Note: the PDK is modified. The flow below ran on IHP SG13G2 with a modified .lib file, in which the cells' delays, pin capacitances and power were randomly rescaled. The results are therefore not those of the original IHP SG13G2. The other PDK files (.lef, .gds, wire RC) are unchanged.

[config.mk]
export PLATFORM = ihp-sg13g2
export DESIGN_NAME = game_score_counter
export DESIGN_NICKNAME = d
export VERILOG_FILES = /design/src/rtl/scoring_pkg.sv /design/src/rtl/bcd2_counter.sv /design/src/rtl/game_score_counter.sv
export SDC_FILE = /design/constraint.sdc
export NUM_CORES = 1
export LEC_CHECK = 0
export ABC_AREA = 1
export BUFFER_PORTS_ARGS = -buffer_cell sg13g2_buf_2
export CORE_AREA = 18 18 105 108
export DETAILED_ROUTE_END_ITERATION = 10
export DIE_AREA = 0 0 123 126
export GPL_TIMING_DRIVEN = 0
export LIB_FILES = /design/modified/sg13g2_stdcell_typ_1p20V_25C.lib
export PLACE_DENSITY_LB_ADDON = 0.15
export SLEW_MARGIN = 5
export SYNTH_ARGS = -nofsm -noshare
export SYNTH_HDL_FRONTEND = slang
export SYNTH_HIERARCHICAL = 1
export SYNTH_SLANG_ARGS = --single-unit
[constraint.sdc]
create_clock -name clk -period 1.7 [get_ports clk]
set_input_delay 0.085 -clock clk [delete_from_list [all_inputs] [get_ports clk]]
set_output_delay 0.085 -clock clk [all_outputs]
set_load 0.1 [all_outputs]
[src/rtl/scoring_pkg.sv]
// rtl/scoring_pkg.sv - shared scoring command encodings, FSM state type and BCD helpers
package scoring_pkg;

    localparam int DIGIT_W = 4;

    typedef logic [DIGIT_W-1:0] bcd_digit_t;

    localparam logic [2:0] CTRL_IDLE   = 3'b000;
    localparam logic [2:0] CTRL_PLAY   = 3'b001;
    localparam logic [2:0] CTRL_REPORT = 3'b010;
    localparam logic [2:0] CTRL_HOLD   = 3'b011;

    // State codes double as the controlSig command, so the output is a plain register copy.
    typedef enum logic [2:0] {
        ST_IDLE   = CTRL_IDLE,
        ST_PLAY   = CTRL_PLAY,
        ST_REPORT = CTRL_REPORT,
        ST_HOLD   = CTRL_HOLD
    } state_t;

    function automatic bcd_digit_t bcd_tens(input int v);
        return bcd_digit_t'((v / 10) % 10);
    endfunction

    function automatic bcd_digit_t bcd_ones(input int v);
        return bcd_digit_t'(v % 10);
    endfunction

endpackage

[src/rtl/bcd2_counter.sv]
// rtl/bcd2_counter.sv - two-digit BCD up/down counter with clear, load and saturation at 00/99
module bcd2_counter
    import scoring_pkg::*;
(
    input  logic       clk,
    input  logic       rst,
    input  logic       clr_i,
    input  logic       load_i,
    input  bcd_digit_t load_tens_i,
    input  bcd_digit_t load_ones_i,
    input  logic       inc_i,
    input  logic       dec_i,
    output bcd_digit_t tens_o,
    output bcd_digit_t ones_o
);

    bcd_digit_t tens_q, tens_d;
    bcd_digit_t ones_q, ones_d;

    logic at_max;
    logic at_min;

    assign at_max = (tens_q == 4'd9) && (ones_q == 4'd9);
    assign at_min = (tens_q == 4'd0) && (ones_q == 4'd0);

    // Simultaneous inc and dec cancel out.
    always_comb begin
        tens_d = tens_q;
        ones_d = ones_q;
        if (clr_i) begin
            tens_d = 4'd0;
            ones_d = 4'd0;
        end else if (load_i) begin
            tens_d = load_tens_i;
            ones_d = load_ones_i;
        end else if (inc_i && !dec_i && !at_max) begin
            if (ones_q == 4'd9) begin
                ones_d = 4'd0;
                tens_d = tens_q + 4'd1;
            end else begin
                ones_d = ones_q + 4'd1;
            end
        end else if (dec_i && !inc_i && !at_min) begin
            if (ones_q == 4'd0) begin
                ones_d = 4'd9;
                tens_d = tens_q - 4'd1;
            end else begin
                ones_d = ones_q - 4'd1;
            end
        end
    end

    always_ff @(posedge clk or posedge rst) begin
        if (rst) begin
            tens_q <= 4'd0;
            ones_q <= 4'd0;
        end else begin
            tens_q <= tens_d;
            ones_q <= ones_d;
        end
    end

    assign tens_o = tens_q;
    assign ones_o = ones_q;

endmodule

[src/rtl/game_score_counter.sv]
// rtl/game_score_counter.sv - round FSM driving a BCD score counter and a BCD countdown timer
module game_score_counter
    import scoring_pkg::*;
#(
    parameter int ROUND_SECS = 30
) (
    input  logic               clk,
    input  logic               rst,
    input  logic               start,
    input  logic               hit,
    input  logic               miss,
    input  logic               tick,
    input  logic               abort,
    input  logic               scoreAck,
    output logic [2:0]         controlSig,
    output logic [DIGIT_W-1:0] scoreOnes,
    output logic [DIGIT_W-1:0] scoreTens,
    output logic [DIGIT_W-1:0] timeOnes,
    output logic [DIGIT_W-1:0] timeTens
);

    localparam bcd_digit_t ROUND_TENS = bcd_tens(ROUND_SECS);
    localparam bcd_digit_t ROUND_ONES = bcd_ones(ROUND_SECS);

    state_t state_q, state_d;

    logic sc_clr, sc_inc, sc_dec;
    logic tm_clr, tm_load, tm_dec;
    logic timer_is_one;

    assign timer_is_one = (timeTens == 4'd0) && (timeOnes == 4'd1);

    // Abort wins over everything else in PLAY; the final tick still lets a same-cycle hit/miss land.
    always_comb begin
        state_d = state_q;
        sc_clr  = 1'b0;
        sc_inc  = 1'b0;
        sc_dec  = 1'b0;
        tm_clr  = 1'b0;
        tm_load = 1'b0;
        tm_dec  = 1'b0;
        case (state_q)
            ST_IDLE: begin
                if (start) begin
                    sc_clr  = 1'b1;
                    tm_load = 1'b1;
                    state_d = ST_PLAY;
                end
            end
            ST_PLAY: begin
                if (abort) begin
                    sc_clr  = 1'b1;
                    tm_clr  = 1'b1;
                    state_d = ST_IDLE;
                end else begin
                    sc_inc = hit;
                    sc_dec = miss;
                    tm_dec = tick;
                    if (tick && timer_is_one) begin
                        state_d = ST_REPORT;
                    end
                end
            end
            ST_REPORT: state_d = ST_HOLD;
            ST_HOLD: begin
                if (scoreAck) begin
                    state_d = ST_IDLE;
                end
            end
            default: state_d = ST_IDLE;
        endcase
    end

    always_ff @(posedge clk or posedge rst) begin
        if (rst) begin
            state_q <= ST_IDLE;
        end else begin
            state_q <= state_d;
        end
    end

    assign controlSig = state_q;

    bcd2_counter u_score (
        .clk         (clk),
        .rst         (rst),
        .clr_i       (sc_clr),
        .load_i      (1'b0),
        .load_tens_i (4'd0),
        .load_ones_i (4'd0),
        .inc_i       (sc_inc),
        .dec_i       (sc_dec),
        .tens_o      (scoreTens),
        .ones_o      (scoreOnes)
    );

    bcd2_counter u_timer (
        .clk         (clk),
        .rst         (rst),
        .clr_i       (tm_clr),
        .load_i      (tm_load),
        .load_tens_i (ROUND_TENS),
        .load_ones_i (ROUND_ONES),
        .inc_i       (1'b0),
        .dec_i       (tm_dec),
        .tens_o      (timeTens),
        .ones_o      (timeOnes)
    );

endmodule

[ihp-sg13g2_excerpts/config.mk]
# From ihp-sg13g2/config.mk (excerpt)
# The design's config.mk overrides what is set with ?=.
export DONT_USE_CELLS += \
sg13g2_lgcp_1 \
sg13g2_sighold \
sg13g2_slgcp_1 \
sg13g2_dfrbp_2
export IO_PLACER_V ?= Metal2
export IO_PLACER_H ?= Metal3
export MIN_ROUTING_LAYER    ?= Metal2
export MAX_ROUTING_LAYER    ?= Metal5
[ihp-sg13g2_excerpts/tech.lef]
# From ihp-sg13g2/lef/sg13g2_tech.lef (excerpt)
LAYER Metal1
  TYPE ROUTING ;
  DIRECTION HORIZONTAL ;
  PITCH 0.42 ;
  WIDTH 0.16 ;
END Metal1
LAYER Metal2
  TYPE ROUTING ;
  DIRECTION VERTICAL ;
  PITCH 0.48 ;
  WIDTH 0.20 ;
END Metal2
LAYER Metal3
  TYPE ROUTING ;
  DIRECTION HORIZONTAL ;
  PITCH 0.42 ;
  WIDTH 0.20 ;
END Metal3
LAYER Metal4
  TYPE ROUTING ;
  DIRECTION VERTICAL ;
  PITCH 0.48 ;
  WIDTH 0.20 ;
END Metal4
LAYER Metal5
  TYPE ROUTING ;
  DIRECTION HORIZONTAL ;
  PITCH 0.42 ;
  WIDTH 0.20 ;
END Metal5
# From ihp-sg13g2/lef/sg13g2_stdcell.lef (excerpt)
SITE CoreSite
  CLASS CORE ;
  SIZE 0.48 BY 3.78 ;
END CoreSite
[ihp-sg13g2_excerpts/setRC.tcl]
# From ihp-sg13g2/setRC.tcl (excerpt)
# Resistance in kohm and capacitance in pF, per um of wire. Final timing uses extracted values instead.
set_layer_rc -layer Metal2 -resistance 2.53519E-03 -capacitance 1.69121E-04
set_layer_rc -layer Metal3 -resistance 1.54329E-03 -capacitance 1.82832E-04
set_layer_rc -layer Metal4 -resistance 6.31424E-04 -capacitance 1.66454E-04
set_layer_rc -layer Metal5 -resistance 6.84051E-04 -capacitance 8.57431E-05
set_wire_rc -signal -resistance 2.07259E-03 -capacitance 1.73072E-04
set_wire_rc -clock -resistance 2.48603E-03 -capacitance 1.44812E-04
[ihp-sg13g2_excerpts/modified/cells.lib]
/* Modified .lib (not the original IHP SG13G2 values) */
/* Excerpt of the modified library that the flow read. Cells: for some kinds of gate, the type with
   the most total area after synthesis. It also covers part of the worst setup path after layout.
   Delay tables are given for some arcs of that path, cut to the rows and columns near its slews and
   loads. Where several tables fit an arc's edges, the slowest sets its delay; tables that set no
   delay on this path are left out. Further tables are examples, with their first few index points
   only. Everything else is left out. */
/* /design/modified/sg13g2_stdcell_typ_1p20V_25C.lib (modified) */
library (sg13g2_stdcell_typ_1p20V_25C) {
  delay_model : table_lookup;
  capacitive_load_unit (1,pf);
  leakage_power_unit : "1pW";
  time_unit : "1ns";
  voltage_unit : "1V";
  input_threshold_pct_fall : 50;
  input_threshold_pct_rise : 50;
  nom_voltage : 1.2;
  output_threshold_pct_fall : 50;
  output_threshold_pct_rise : 50;
  slew_lower_threshold_pct_fall : 20;
  slew_lower_threshold_pct_rise : 20;
  slew_upper_threshold_pct_fall : 80;
  slew_upper_threshold_pct_rise : 80;
  power_lut_template (POWER_7x7ds1) {
    variable_1 : input_transition_time;
    variable_2 : total_output_net_capacitance;
  }
  lu_table_template (TIMING_DELAY_7x7ds1) {
    variable_1 : input_net_transition;
    variable_2 : total_output_net_capacitance;
  }
  power_lut_template (passive_POWER_7x1ds1) {
    variable_1 : input_transition_time;
  }
  cell (sg13g2_a21oi_1) {
    area : 9.072;
    cell_leakage_power : 122.49;
    pin (Y) {
      direction : "output";
      function : "!((A1*A2)+B1)";
      internal_power () {
        related_pin : "B1";
        rise_power (POWER_7x7ds1) {
          index_1 ("0.0186, 0.0966, 0.174");
          index_2 ("0.001, 0.0234, 0.039");
          values ( \
            "0.00264574, 0.00317362, 0.00312492", \
            "0.00257561, 0.00288001, 0.00293668", \
            "0.00275729, 0.0027897, 0.0028599" \
          );
        }
      }
    }
    pin (A1) {
      direction : "input";
      capacitance : 0.00313448;
      rise_capacitance : 0.00310536;
      fall_capacitance : 0.0031636;
    }
    pin (A2) {
      direction : "input";
      capacitance : 0.00317147;
      rise_capacitance : 0.00321965;
      fall_capacitance : 0.00312329;
    }
    pin (B1) {
      direction : "input";
      capacitance : 0.00299342;
      rise_capacitance : 0.00306675;
      fall_capacitance : 0.0029201;
    }
  }
  cell (sg13g2_a21oi_2) {
    area : 14.5152;
    pin (Y) {
      direction : "output";
      function : "!((A1*A2)+B1)";
      timing () {
        related_pin : "B1";
        timing_sense : negative_unate;
        timing_type : combinational;
        when : "(A1 * !A2)";
        cell_rise (TIMING_DELAY_7x7ds1) {
          index_1 ("0.0186, 0.0966, 0.174");
          index_2 ("0.001, 0.0468, 0.078");
          values ( \
            "0.0305514, 0.13467, 0.203476", \
            "0.0502013, 0.16145, 0.230433", \
            "0.0616884, 0.187215, 0.256999" \
          );
        }
      }
    }
    pin (A1) {
      direction : "input";
      capacitance : 0.00604556;
      rise_capacitance : 0.00598843;
      fall_capacitance : 0.00610268;
    }
    pin (A2) {
      direction : "input";
      capacitance : 0.00632349;
      rise_capacitance : 0.00641821;
      fall_capacitance : 0.00622877;
    }
    pin (B1) {
      direction : "input";
      capacitance : 0.00586571;
      rise_capacitance : 0.00601292;
      fall_capacitance : 0.0057185;
    }
  }
  cell (sg13g2_buf_1) {
    area : 7.2576;
    cell_leakage_power : 90.4599;
    pin (X) {
      direction : "output";
      function : "A";
      timing () {
        related_pin : "A";
        timing_sense : positive_unate;
        timing_type : combinational;
        cell_rise (TIMING_DELAY_7x7ds1) {
          index_1 ("0.0186, 0.0966, 0.174");
          index_2 ("0.0234, 0.039, 0.0648");
          values ( \
            "0.111856, 0.154124, 0.223894", \
            "0.144751, 0.187089, 0.256749", \
            "0.165656, 0.207913, 0.277691" \
          );
        }
      }
    }
    pin (A) {
      direction : "input";
      capacitance : 0.0028066;
      rise_capacitance : 0.00284299;
      fall_capacitance : 0.00277022;
    }
  }
  cell (sg13g2_dfrbpq_1) {
    area : 48.9888;
    cell_leakage_power : 316.52;
    pin (Q) {
      direction : "output";
      function : "IQ";
      timing () {
        related_pin : "CLK";
        timing_sense : non_unate;
        timing_type : rising_edge;
        cell_fall (TIMING_DELAY_7x7ds1) {
          index_1 ("0.0186, 0.0966");
          index_2 ("0.001, 0.0234, 0.039");
          values ( \
            "0.148114, 0.200753, 0.233982", \
            "0.184218, 0.236979, 0.270339" \
          );
        }
      }
    }
    pin (CLK) {
      direction : "input";
      capacitance : 0.00254811;
      rise_capacitance : 0.0027318;
      fall_capacitance : 0.00233379;
      internal_power () {
        rise_power (passive_POWER_7x1ds1) {
          index_1 ("0.0186, 0.0966, 0.174");
          values ( \
            "0.0142504, 0.013752, 0.0137861" \
          );
        }
      }
    }
    pin (D) {
      direction : "input";
      capacitance : 0.00130605;
      rise_capacitance : 0.00129677;
      fall_capacitance : 0.00131534;
    }
    pin (RESET_B) {
      direction : "input";
      capacitance : 0.00467973;
      rise_capacitance : 0.00468886;
      fall_capacitance : 0.00467211;
    }
    ff (IQ,IQN) {
      clear : "RESET_B'";
      clocked_on : "CLK";
      next_state : "D";
    }
  }
  cell (sg13g2_inv_1) {
    area : 5.4432;
    cell_leakage_power : 47.2524;
    pin (Y) {
      direction : "output";
      function : "!(A)";
    }
    pin (A) {
      direction : "input";
      capacitance : 0.0025807;
      rise_capacitance : 0.00262728;
      fall_capacitance : 0.00253414;
    }
  }
  cell (sg13g2_inv_8) {
    area : 18.144;
    pin (Y) {
      direction : "output";
      function : "!(A)";
      timing () {
        related_pin : "A";
        timing_sense : negative_unate;
        timing_type : combinational;
        cell_rise (TIMING_DELAY_7x7ds1) {
          index_1 ("0.0186, 0.0966, 0.174, 0.3294");
          index_2 ("0.001, 0.1872");
          values ( \
            "0.0168217, 0.0871667", \
            "0.0309511, 0.130825", \
            "0.0377014, 0.165483", \
            "0.0454532, 0.218783" \
          );
        }
      }
    }
    pin (A) {
      direction : "input";
      capacitance : 0.0202056;
      rise_capacitance : 0.0205669;
      fall_capacitance : 0.0198444;
    }
  }
  cell (sg13g2_nand2_1) {
    area : 7.2576;
    cell_leakage_power : 109.682;
    pin (Y) {
      direction : "output";
      function : "!(A*B)";
      internal_power () {
        related_pin : "B";
        rise_power (POWER_7x7ds1) {
          index_1 ("0.0186, 0.0966");
          index_2 ("0.001, 0.0234, 0.039");
          values ( \
            "0.00218669, 0.00235208, 0.00232441", \
            "0.00201568, 0.00219948, 0.00220531" \
          );
        }
      }
    }
    pin (A) {
      direction : "input";
      capacitance : 0.0026262;
      rise_capacitance : 0.00266415;
      fall_capacitance : 0.00258824;
    }
    pin (B) {
      direction : "input";
      capacitance : 0.00271009;
      rise_capacitance : 0.00281739;
      fall_capacitance : 0.00260278;
    }
  }
  cell (sg13g2_nand2_2) {
    area : 10.8864;
    pin (Y) {
      direction : "output";
      function : "!(A*B)";
      timing () {
        related_pin : "B";
        timing_sense : negative_unate;
        timing_type : combinational;
        cell_fall (TIMING_DELAY_7x7ds1) {
          index_1 ("0.0186, 0.0966, 0.174");
          index_2 ("0.001, 0.0468, 0.078");
          values ( \
            "0.0281734, 0.111875, 0.167729", \
            "0.0481786, 0.142929, 0.199383", \
            "0.0594101, 0.169431, 0.228443" \
          );
        }
      }
    }
    pin (A) {
      direction : "input";
      capacitance : 0.00508837;
      rise_capacitance : 0.00517264;
      fall_capacitance : 0.00500412;
    }
    pin (B) {
      direction : "input";
      capacitance : 0.00519895;
      rise_capacitance : 0.0054166;
      fall_capacitance : 0.00498129;
    }
  }
  cell (sg13g2_nor2_2) {
    area : 10.8864;
    cell_leakage_power : 111.127;
    pin (Y) {
      direction : "output";
      function : "!(A+B)";
    }
    pin (A) {
      direction : "input";
      capacitance : 0.00568725;
      rise_capacitance : 0.00564245;
      fall_capacitance : 0.00573206;
    }
    pin (B) {
      direction : "input";
      capacitance : 0.00549223;
      rise_capacitance : 0.0056361;
      fall_capacitance : 0.00534836;
    }
  }
  cell (sg13g2_nor2b_1) {
    area : 9.072;
    pin (Y) {
      direction : "output";
      function : "!(A+!B_N)";
      timing () {
        related_pin : "A";
        timing_sense : negative_unate;
        timing_type : combinational;
        cell_rise (TIMING_DELAY_7x7ds1) {
          index_1 ("0.174, 0.3294");
          index_2 ("0.001, 0.0234, 0.039");
          values ( \
            "0.06073, 0.20365, 0.282518", \
            "0.0752308, 0.253691, 0.340589" \
          );
        }
      }
    }
    pin (A) {
      direction : "input";
      capacitance : 0.00286501;
      rise_capacitance : 0.00293743;
      fall_capacitance : 0.00279259;
    }
    pin (B_N) {
      direction : "input";
      capacitance : 0.00222061;
      rise_capacitance : 0.00225021;
      fall_capacitance : 0.00219103;
    }
  }
  cell (sg13g2_o21ai_1) {
    area : 9.072;
    cell_leakage_power : 97.5128;
    pin (Y) {
      direction : "output";
      function : "!((A1+A2)*B1)";
      timing () {
        related_pin : "A1";
        timing_sense : negative_unate;
        timing_type : combinational;
        cell_rise (TIMING_DELAY_7x7ds1) {
          index_1 ("0.0186, 0.0966, 0.174");
          index_2 ("0.001, 0.0234, 0.039");
          values ( \
            "0.0534732, 0.178902, 0.264787", \
            "0.0762786, 0.204826, 0.290938", \
            "0.0911072, 0.227012, 0.313439" \
          );
        }
      }
    }
    pin (A1) {
      direction : "input";
      capacitance : 0.00306811;
      rise_capacitance : 0.0031524;
      fall_capacitance : 0.00298382;
    }
    pin (A2) {
      direction : "input";
      capacitance : 0.00303995;
      rise_capacitance : 0.00321006;
      fall_capacitance : 0.00286983;
    }
    pin (B1) {
      direction : "input";
      capacitance : 0.00292076;
      rise_capacitance : 0.00300265;
      fall_capacitance : 0.00283887;
    }
  }
  cell (sg13g2_or3_1) {
    area : 12.7008;
    cell_leakage_power : 80.4692;
    pin (X) {
      direction : "output";
      function : "(A+B+C)";
      timing () {
        related_pin : "A";
        timing_sense : positive_unate;
        timing_type : combinational;
        cell_rise (TIMING_DELAY_7x7ds1) {
          index_1 ("0.0186, 0.0966");
          index_2 ("0.001, 0.0234");
          values ( \
            "0.0574552, 0.117655", \
            "0.0938434, 0.154395" \
          );
        }
      }
    }
    pin (A) {
      direction : "input";
      capacitance : 0.00282771;
      rise_capacitance : 0.00283924;
      fall_capacitance : 0.00281619;
    }
    pin (B) {
      direction : "input";
      capacitance : 0.00275512;
      rise_capacitance : 0.00279517;
      fall_capacitance : 0.00271506;
    }
    pin (C) {
      direction : "input";
      capacitance : 0.00261936;
      rise_capacitance : 0.00272434;
      fall_capacitance : 0.00251439;
    }
  }
  cell (sg13g2_tiehi) {
    area : 7.2576;
    cell_leakage_power : 54.0015;
    pin (L_HI) {
      direction : "output";
      function : "1";
    }
  }
  cell (sg13g2_xnor2_1) {
    area : 14.5152;
    cell_leakage_power : 247.354;
    pin (Y) {
      direction : "output";
      function : "!(A^B)";
      timing () {
        related_pin : "A";
        timing_sense : non_unate;
        timing_type : combinational;
        cell_rise (TIMING_DELAY_7x7ds1) {
          index_1 ("0.0186, 0.0966");
          index_2 ("0.001, 0.0234, 0.039");
          values ( \
            "0.0516763, 0.177094, 0.26253", \
            "0.0778409, 0.207654, 0.293435" \
          );
        }
      }
    }
    pin (A) {
      direction : "input";
      capacitance : 0.00522826;
      rise_capacitance : 0.00525913;
      fall_capacitance : 0.0051974;
    }
    pin (B) {
      direction : "input";
      capacitance : 0.00473213;
      rise_capacitance : 0.00475194;
      fall_capacitance : 0.00471232;
    }
  }
}
# results with the modified .lib
Yosys cells after proc, flatten, opt, wreduce, memory -nomap -nowiden
Index checks and enable logic that the tools add are counted.
{"block": "word_totals", "ff_bits": 19, "inputBits": 8, "out_inout_bits": 19}
{"block": "classes", "n_addsub": 6, "n_eq_ne": 10, "n_mux": 34, "reduce_logical": 27}
{"op": "$mux W4", "n": 18}
{"op": "$logic_not A4 Y1", "n": 4}
{"op": "$sub A4 B1 Y4 const B", "n": 4}
{"op": "$mux W3", "n": 4}
{"op": "$pmux W3 S4", "n": 1}
{"op": "$reduce_bool A3 Y1", "n": 4}
{"op": "$logic_and A1 B1 Y1", "n": 10}
{"op": "$mux W1", "n": 10}
{"op": "$add A4 B1 Y4 const B", "n": 2}
{"op": "$eq A4 B4 Y1 const B", "n": 2}
{"op": "$eq A3 B2 Y1 const B", "n": 2}
{"op": "$ne A3 B3 Y1 const B", "n": 2}
{"op": "$reduce_and A3 Y1", "n": 2}
{"op": "$logic_not A1 Y1", "n": 5}
{"op": "$eq A4 B1 Y1 const B", "n": 1}
{"op": "$ne A2 B2 Y1 const B", "n": 2}
{"op": "$eq A3 B1 Y1 const B", "n": 1}
{"op": "$logic_not A3 Y1", "n": 1}
{"op": "$pmux W1 S2", "n": 1}
{"op": "$reduce_and A2 Y1", "n": 1}

Longest topological paths before layout
{"block": "depth", "word_depth": 8, "mapped_depth": 12}

Hierarchy
Netlist, hierarchy kept.
{"mod": "bcd2_counter at u_timer", "instances": 1, "cells_per_inst": 97, "area_per_inst_um2": 1226.3}
{"mod": "bcd2_counter at u_score", "instances": 1, "cells_per_inst": 103, "area_per_inst_um2": 1222.7}
{"mod": "game_score_counter", "instances": 1, "cells_per_inst": 45, "area_per_inst_um2": 459.0}

Worst setup path after synthesis
OpenSTA, ideal clock, no wires.
{"block": "synth_timing", "path_type": "flip-flop to flip-flop", "startpoint": "register state_q[0], in the netlist controlSig[0]", "endpoint": "register u_score.tens_q[3], in the netlist u_score/tens_o[3]", "setup_time_ns": 0.116, "arrival_time_ns": 1.244, "required_time_ns": 1.584, "setup_slack_ns": 0.339, "path_stages_with_launch": 10, "n_path_buf": 0, "period_less_slack_ns": 1.361, "cell_sequence": "dfrbpq_1 -> nand3_1 -> nor2b_1 -> nor2b_1 -> nand3_1 -> a21oi_2 -> nand2_1 -> nand3_1 -> nand3_1 -> a21oi_1"}
{"block": "synth_between", "elab_chain_cells": 7}
{"element": "start, declared", "line": "game_score_counter.sv:25", "text": "state_t state_q, state_d;"}
{"element": "start signal, assigned", "line": "game_score_counter.sv:78", "text": "state_q <= state_d;"}
{"element": "$eq A3 B1 Y1 (*)", "line": "game_score_counter.sv:42", "text": "case (state_q)"}
{"element": "$mux W1 (*)", "line": "game_score_counter.sv:42"}
{"element": "via sc_inc", "line": "game_score_counter.sv:27", "text": "logic sc_clr, sc_inc, sc_dec;"}
{"element": "$logic_not A1 Y1", "line": "bcd2_counter.sv:43", "text": "end else if (dec_i && !inc_i && !at_min) begin"}
{"element": "$logic_and A1 B1 Y1 (2 in a row)", "line": "bcd2_counter.sv:43"}
{"element": "$reduce_bool A3 Y1 (no line)"}
{"element": "$reduce_and A3 Y1 (no line)"}
{"element": "end signal, assigned", "line": "bcd2_counter.sv:58", "text": "tens_q <= tens_d;"}
{"element": "end, declared", "line": "bcd2_counter.sv:17", "text": "bcd_digit_t tens_q, tens_d;"}
The timed path passes the listed nets; every way through them passes the cells marked *.
A chain may end at the register's enable or synchronous reset.

Worst setup path after layout
{"block": "layout_timing", "startpoint": "register state_q[1], in the netlist controlSig[1]", "endpoint": "register u_score.tens_q[0], in the netlist u_score/tens_o[0]"}
The elaborated chain is that of the path after synthesis.

The excerpt's cells in the synthesized netlist
{"cell": "dfrbpq_1", "n": 18, "total_area_um2": 881.8}
{"cell": "nand2_1", "n": 38, "total_area_um2": 275.8}
{"cell": "a21oi_1", "n": 26, "total_area_um2": 235.9}
{"cell": "inv_1", "n": 28, "total_area_um2": 152.4}
{"cell": "nor2_2", "n": 13, "total_area_um2": 141.5}
{"cell": "o21ai_1", "n": 14, "total_area_um2": 127.0}
{"cell": "nand2_2", "n": 8, "total_area_um2": 87.1}
{"cell": "xnor2_1", "n": 6, "total_area_um2": 87.1}
{"cell": "nor2b_1", "n": 8, "total_area_um2": 72.6}
{"cell": "a21oi_2", "n": 4, "total_area_um2": 58.1}
{"cell": "inv_8", "n": 2, "total_area_um2": 36.3}
{"cell": "or3_1", "n": 1, "total_area_um2": 12.7}
{"cell": "buf_1", "n": 1, "total_area_um2": 7.3}
{"cell": "tiehi", "n": 1, "total_area_um2": 7.3}
{"cell": "types not in the excerpt (13)", "n": 77, "total_area_um2": 725.3}
{"cell": "total", "n": 245, "total_area_um2": 2908.1}

Cell delays on the worst setup path of the routed design
With extracted wires. A load is pins plus wire; the timer also models wire resistance, so a delay can differ from the table's value at that load.
{"block": "layout_launch", "path_type": "flip-flop to flip-flop", "launch_clk_at_ns": 0.1846}
{"cell": "dfrbpq_1", "pins": "CLK->Q", "edge_in_out": "rise->fall", "input_wire_delay_ns": 0.0000, "in_slew_ns": 0.0352, "output_load_pF": 0.0343, "cell_delay_ns": 0.2315}
{"cell": "inv_8", "pins": "A->Y", "edge_in_out": "fall->rise", "input_wire_delay_ns": 0.0004, "in_slew_ns": 0.1061, "output_load_pF": 0.0211, "cell_delay_ns": 0.0429}
{"cell": "nand3_1", "pins": "A->Y", "edge_in_out": "rise->fall", "input_wire_delay_ns": 0.0002, "in_slew_ns": 0.0337, "output_load_pF": 0.0243, "cell_delay_ns": 0.1617}
{"cell": "nor2b_1", "pins": "A->Y", "edge_in_out": "fall->rise", "input_wire_delay_ns": 0.0002, "in_slew_ns": 0.1822, "output_load_pF": 0.0109, "cell_delay_ns": 0.1255}
{"cell": "nand2b_1", "pins": "B->Y", "edge_in_out": "rise->fall", "input_wire_delay_ns": 0.0001, "in_slew_ns": 0.1101, "output_load_pF": 0.0063, "cell_delay_ns": 0.0751}
{"cell": "a21oi_2", "pins": "B1->Y", "edge_in_out": "fall->rise", "input_wire_delay_ns": 0.0000, "in_slew_ns": 0.0480, "output_load_pF": 0.0386, "cell_delay_ns": 0.1255}
{"cell": "nor2_1", "pins": "B->Y", "edge_in_out": "rise->fall", "input_wire_delay_ns": 0.0003, "in_slew_ns": 0.1378, "output_load_pF": 0.0055, "cell_delay_ns": 0.0577}
{"cell": "nand2_2", "pins": "B->Y", "edge_in_out": "fall->rise", "input_wire_delay_ns": 0.0000, "in_slew_ns": 0.0385, "output_load_pF": 0.0101, "cell_delay_ns": 0.0375}
{"cell": "buf_1", "pins": "A->X", "edge_in_out": "rise->rise", "input_wire_delay_ns": 0.0001, "in_slew_ns": 0.0304, "output_load_pF": 0.0380, "cell_delay_ns": 0.1559}
{"cell": "nand2_2", "pins": "B->Y", "edge_in_out": "rise->fall", "input_wire_delay_ns": 0.0002, "in_slew_ns": 0.1553, "output_load_pF": 0.0316, "cell_delay_ns": 0.1275}
{"cell": "o21ai_1", "pins": "A1->Y", "edge_in_out": "fall->rise", "input_wire_delay_ns": 0.0004, "in_slew_ns": 0.0990, "output_load_pF": 0.0032, "cell_delay_ns": 0.0894}
{"block": "layout_capture", "arrival_time_ns": 1.4169, "required_time_ns": 1.7664, "setup_slack_ns": 0.3495}

# results with the modified .lib
==> flow_summary.yaml <==
logic_synthesis:
  synth_seq_area_share_pct: 30.32
  synth_top_area_share_pct: 30.32
  synth_seq_cells: 18
  ys_top_cells_by_area: "sg13g2_dfrbpq_1, sg13g2_nand2_1, sg13g2_a21oi_1"
  synth_top_cells_by_count: "sg13g2_nand2_1, sg13g2_inv_1, sg13g2_a21oi_1"
  post-synth-top-count-cell: "sg13g2_nand2_1"
  synth_largest_area_cell: "sg13g2_dfrbpq_1"
  post_synth_instance_area_um2: 2908
  flip_flop_cell_with_the_highest_count_after_synthesis: "sg13g2_dfrbpq_1"
  number_of_instances_in_the_synthesized_netlist: 245
  ys.warnings.count: 5
  post_synth_num_cell_types: 27
  syn_area_per_cell_um2: 11.87
cells_and_area:
  final_cell_count_no_fill: 301
  n_antenna_cell: 0
  final_layout_size_suffix_gt1_share_pct: 22.92
  postLayoutCellArea_um2: 3393
  num-fill-cells: 495
  syn_to_final_growth_pct: 16.66
  final_nets: 309
critical_path:
  rrSetupSlack_ps: 350
  timing.critical_path.slowest_stage_cell: "sg13g2_dfrbpq_1"
  total_buffers_and_inverters_traversed_by_the_critical_path: 2
  worstReg2RegEnd: "u_score/tens_o[0]$_DFFE_PP0P_"
  worst_r2r_start: "controlSig[1]$_DFFE_PP0P_"
  cp-startpoint: "controlSig[1]$_DFFE_PP0P_"
  critPathTopFamily: "simple AND/OR/NAND/NOR gates"
  crit_arrival_ps: 1420
  critPathCaptureType: "flop"
  crit_fanout: 8
  category_of_the_worst_setup_path_launch_point: "flop"
  crit_type: "reg -> reg"
  critPathRequiredTime_ps: 1770
  cp_slowest_stage_delay_ps: 230
  worst-r2r-cell-count: 10
  most_numerous_cell_on_the_critical_path: "sg13g2_nand2_2"
  crit_path_cell_trace: "inv_8 > nand3_1 > nor2b_1 > nand2b_1 > a21oi_2 > nor2_1 > nand2_2 > buf_1 > nand2_2 > o21ai_1"
place:
  post_dp_cell_area_um2: 3309
  hpwl_mm: 4.534
  place.gp.congestion: 0.4691
  placed_cells_incl_taps: 294
  port_buffers: 25
global_route:
  grt_antenna_before_repair: 0
  grt_start_max_net_pins: 9
  globalRouteOverflowTotal: 0
  first_pass_grt_wire_length_mm: 9.453
  grt_util_all_layers_pct: 5.390
  first_global_vias: 1649
timing:
  timing.fmax_mhz: 740.5
  max_fanout_violation_count: 0
  finalCriticalPeriod_ps: 1351
  final_max_slew_viol_count: 0
  setup_viol_count_final: 0
  worstMarginPinSlew_ps: 375.0
  setup-tns-final_ps: 0
  timing.clock.skew_ps: 5.806
  report.final.hold_viol_count: 0
  final_min_period_over_clock_period_pct: 79.44
  timing.max_slew.rel_slack_pct: 85.04
  grt_setup_unrepaired: "false"
pwr:
  power.ir.vdd_worst_v: 0.02083
  power.clock.fraction_pct: 7.3
  power.density_cell_area_nw_per_um2: 1019
  p_leak_nw: 246.4
  sw_frac_of_total_pct: 46.73
  power.sequential.fraction_pct: 37.4
  combPwrFrac_pct: 55.3
  power_report.internal_total_w: 0.001842
  netSwitchingPower_w: 0.001616
run_status:
  status: "finished clean"
detailed_routing:
  drcViolationCount: 0
  route.vias.total: 1626
  drt_first_pass_iters: 4
  vias_cell: 5.402
  drt-initial-drc-count: 54
  drt-wirelength-per-cell_um: 19.21
  wirelength_mm: 5.783
  ant_nets: 0
clock_tree:
  cts_setup_buffers: 0
  cts_hold_buf: 0
  path_clk_slew_ps: 40
  clock_h_tree_levels: 2
  tritoncts_num_sinks: 18
  clk-insertion-delay-late_ps: 190
  clock_tree_buf_depth: 2
  count_of_instances_resized_after_the_clock_tree_is_built: 0
  clock-root-buffer: "sg13g2_buf_4"
  cts_made_buffers: 5
  tritoncts_clock_tree: "built"
floorplan:
  start_util_pct: 38.72
  pin_count: 27
  core_area_um2: 7512
  die_y_um: 126
  tap-cell-count: 0
  dieArea_um2: 15500
  num_rows: 23
  dieWidth_um: 123
worst_hold_path:
  min_path_type: "in -> async"
job:
  cap_viol_max_count: 0
cell usage in the layout, fill, tap and decap left out:
| master | count |
|---|---|
| sg13g2_buf_1 | 2 |
| sg13g2_xnor2_1 | 6 |
| sg13g2_nor3_1 | 2 |
| sg13g2_nand2b_1 | 11 |
| sg13g2_nand3_1 | 17 |
| sg13g2_inv_2 | 5 |
| sg13g2_inv_4 | 4 |
| sg13g2_a21oi_1 | 26 |
| sg13g2_nor2b_1 | 8 |
| sg13g2_dfrbpq_1 | 18 |
| sg13g2_nor2_1 | 17 |
| sg13g2_a21o_1 | 2 |
| sg13g2_tiehi | 2 |
| sg13g2_tielo | 23 |
| sg13g2_o21ai_1 | 14 |
| sg13g2_or3_1 | 1 |
| sg13g2_nand4_1 | 2 |
| sg13g2_nor2_2 | 13 |
| sg13g2_buf_2 | 25 |
| sg13g2_a22oi_1 | 11 |
| sg13g2_a221oi_1 | 2 |
| sg13g2_nor3_2 | 2 |
| sg13g2_a21oi_2 | 4 |
| sg13g2_nand2_2 | 8 |
| sg13g2_buf_4 | 5 |
| sg13g2_nand2b_2 | 1 |
| sg13g2_nand2_1 | 38 |
| sg13g2_inv_1 | 30 |
| sg13g2_inv_8 | 2 |
power by group through the flow:
stage               Sequential (W)  Clock, W  Combinational [W]
CTS                        0.00130  0.000260            0.00191
finish                     0.00129  0.000251            0.00191
detailed placement         0.00131         0            0.00190
global placement           0.00131         0            0.00189
floorplan                  0.00191         0           0.000930
global route               0.00133  0.000279            0.00206
metal layers:
layer | track usage, % | share of wire [%] | wire (µm) | vias up
Metal5 | 0 | 0 | 0 | -
Metal4 | 0 | 0.93 | 54 | 0
Metal3 | 9.310 | 48 | 2768 | 12
Metal2 | 12.68 | 51 | 2960 | 706
Metal1 | - | - | - | 908
flip-flops by register name, indices dropped and copies added, names as in the netlist:
register        flops
u_score/tens_o      4
controlSig          2
u_timer/ones_o      4
u_score/ones_o      4
u_timer/tens_o      4
worst max-delay path by stage:
stage                     slack (ps)  depth (start not counted)                             to
after global routing             180                         11  u_score/tens_o[2]$_DFFE_PP0P_
after CTS                        350                         11  u_score/tens_o[1]$_DFFE_PP0P_
final                            350                         10  u_score/tens_o[0]$_DFFE_PP0P_
after detailed placement         350                         11  u_score/tens_o[3]$_DFFE_PP0P_
after global placement           440                         10  u_score/tens_o[2]$_DFFE_PP0P_
after floorplan                  340                          9  u_score/tens_o[3]$_DFFE_PP0P_
cell type report:
cell class              count  area, µm²  share of cell area (%)
plain buffers               1      7.258                  0.2139
clock buffers               5      72.58                   2.139
clock inverters             2      10.89                  0.3209
inverters                  39      268.5                   7.914
multi-input cells         185       1736                   51.18
flip-flops and latches     18      881.8                   25.99
tie cells                  25      181.4                   5.348
repair buffers             26      234.1                   6.898
stage by stage:
step	power [W]	worst slack [ps]	utilization, %	hold WS (ps)
3_5_place_dp	0.003211	351.4	44.06	291.7
6_report	0.003458	349.5	45.17	122.1
3_3_place_gp	0.003193	440.9	43.96	293.1
2_1_floorplan	0.002838	339.5	-	229.8
4_1_cts	0.003467	345.4	45.17	118.7
5_1_grt	0.003673	180.5	45.17	117.7
cells by family (layout without fill, tap and decap cells):
group | Yosys count | after routing | share of synthesized area [%]
AND/OR/NAND/NOR | 120 | 120 | 36.25
other | 2 | 25 | 0.4991
XOR/XNOR | 6 | 6 | 2.995
buffers and inverters | 40 | 73 | 9.484
AO/OA/AOI/OAI | 59 | 59 | 20.45
flip-flops | 18 | 18 | 30.32
Power figures use the tool's default switching activity.
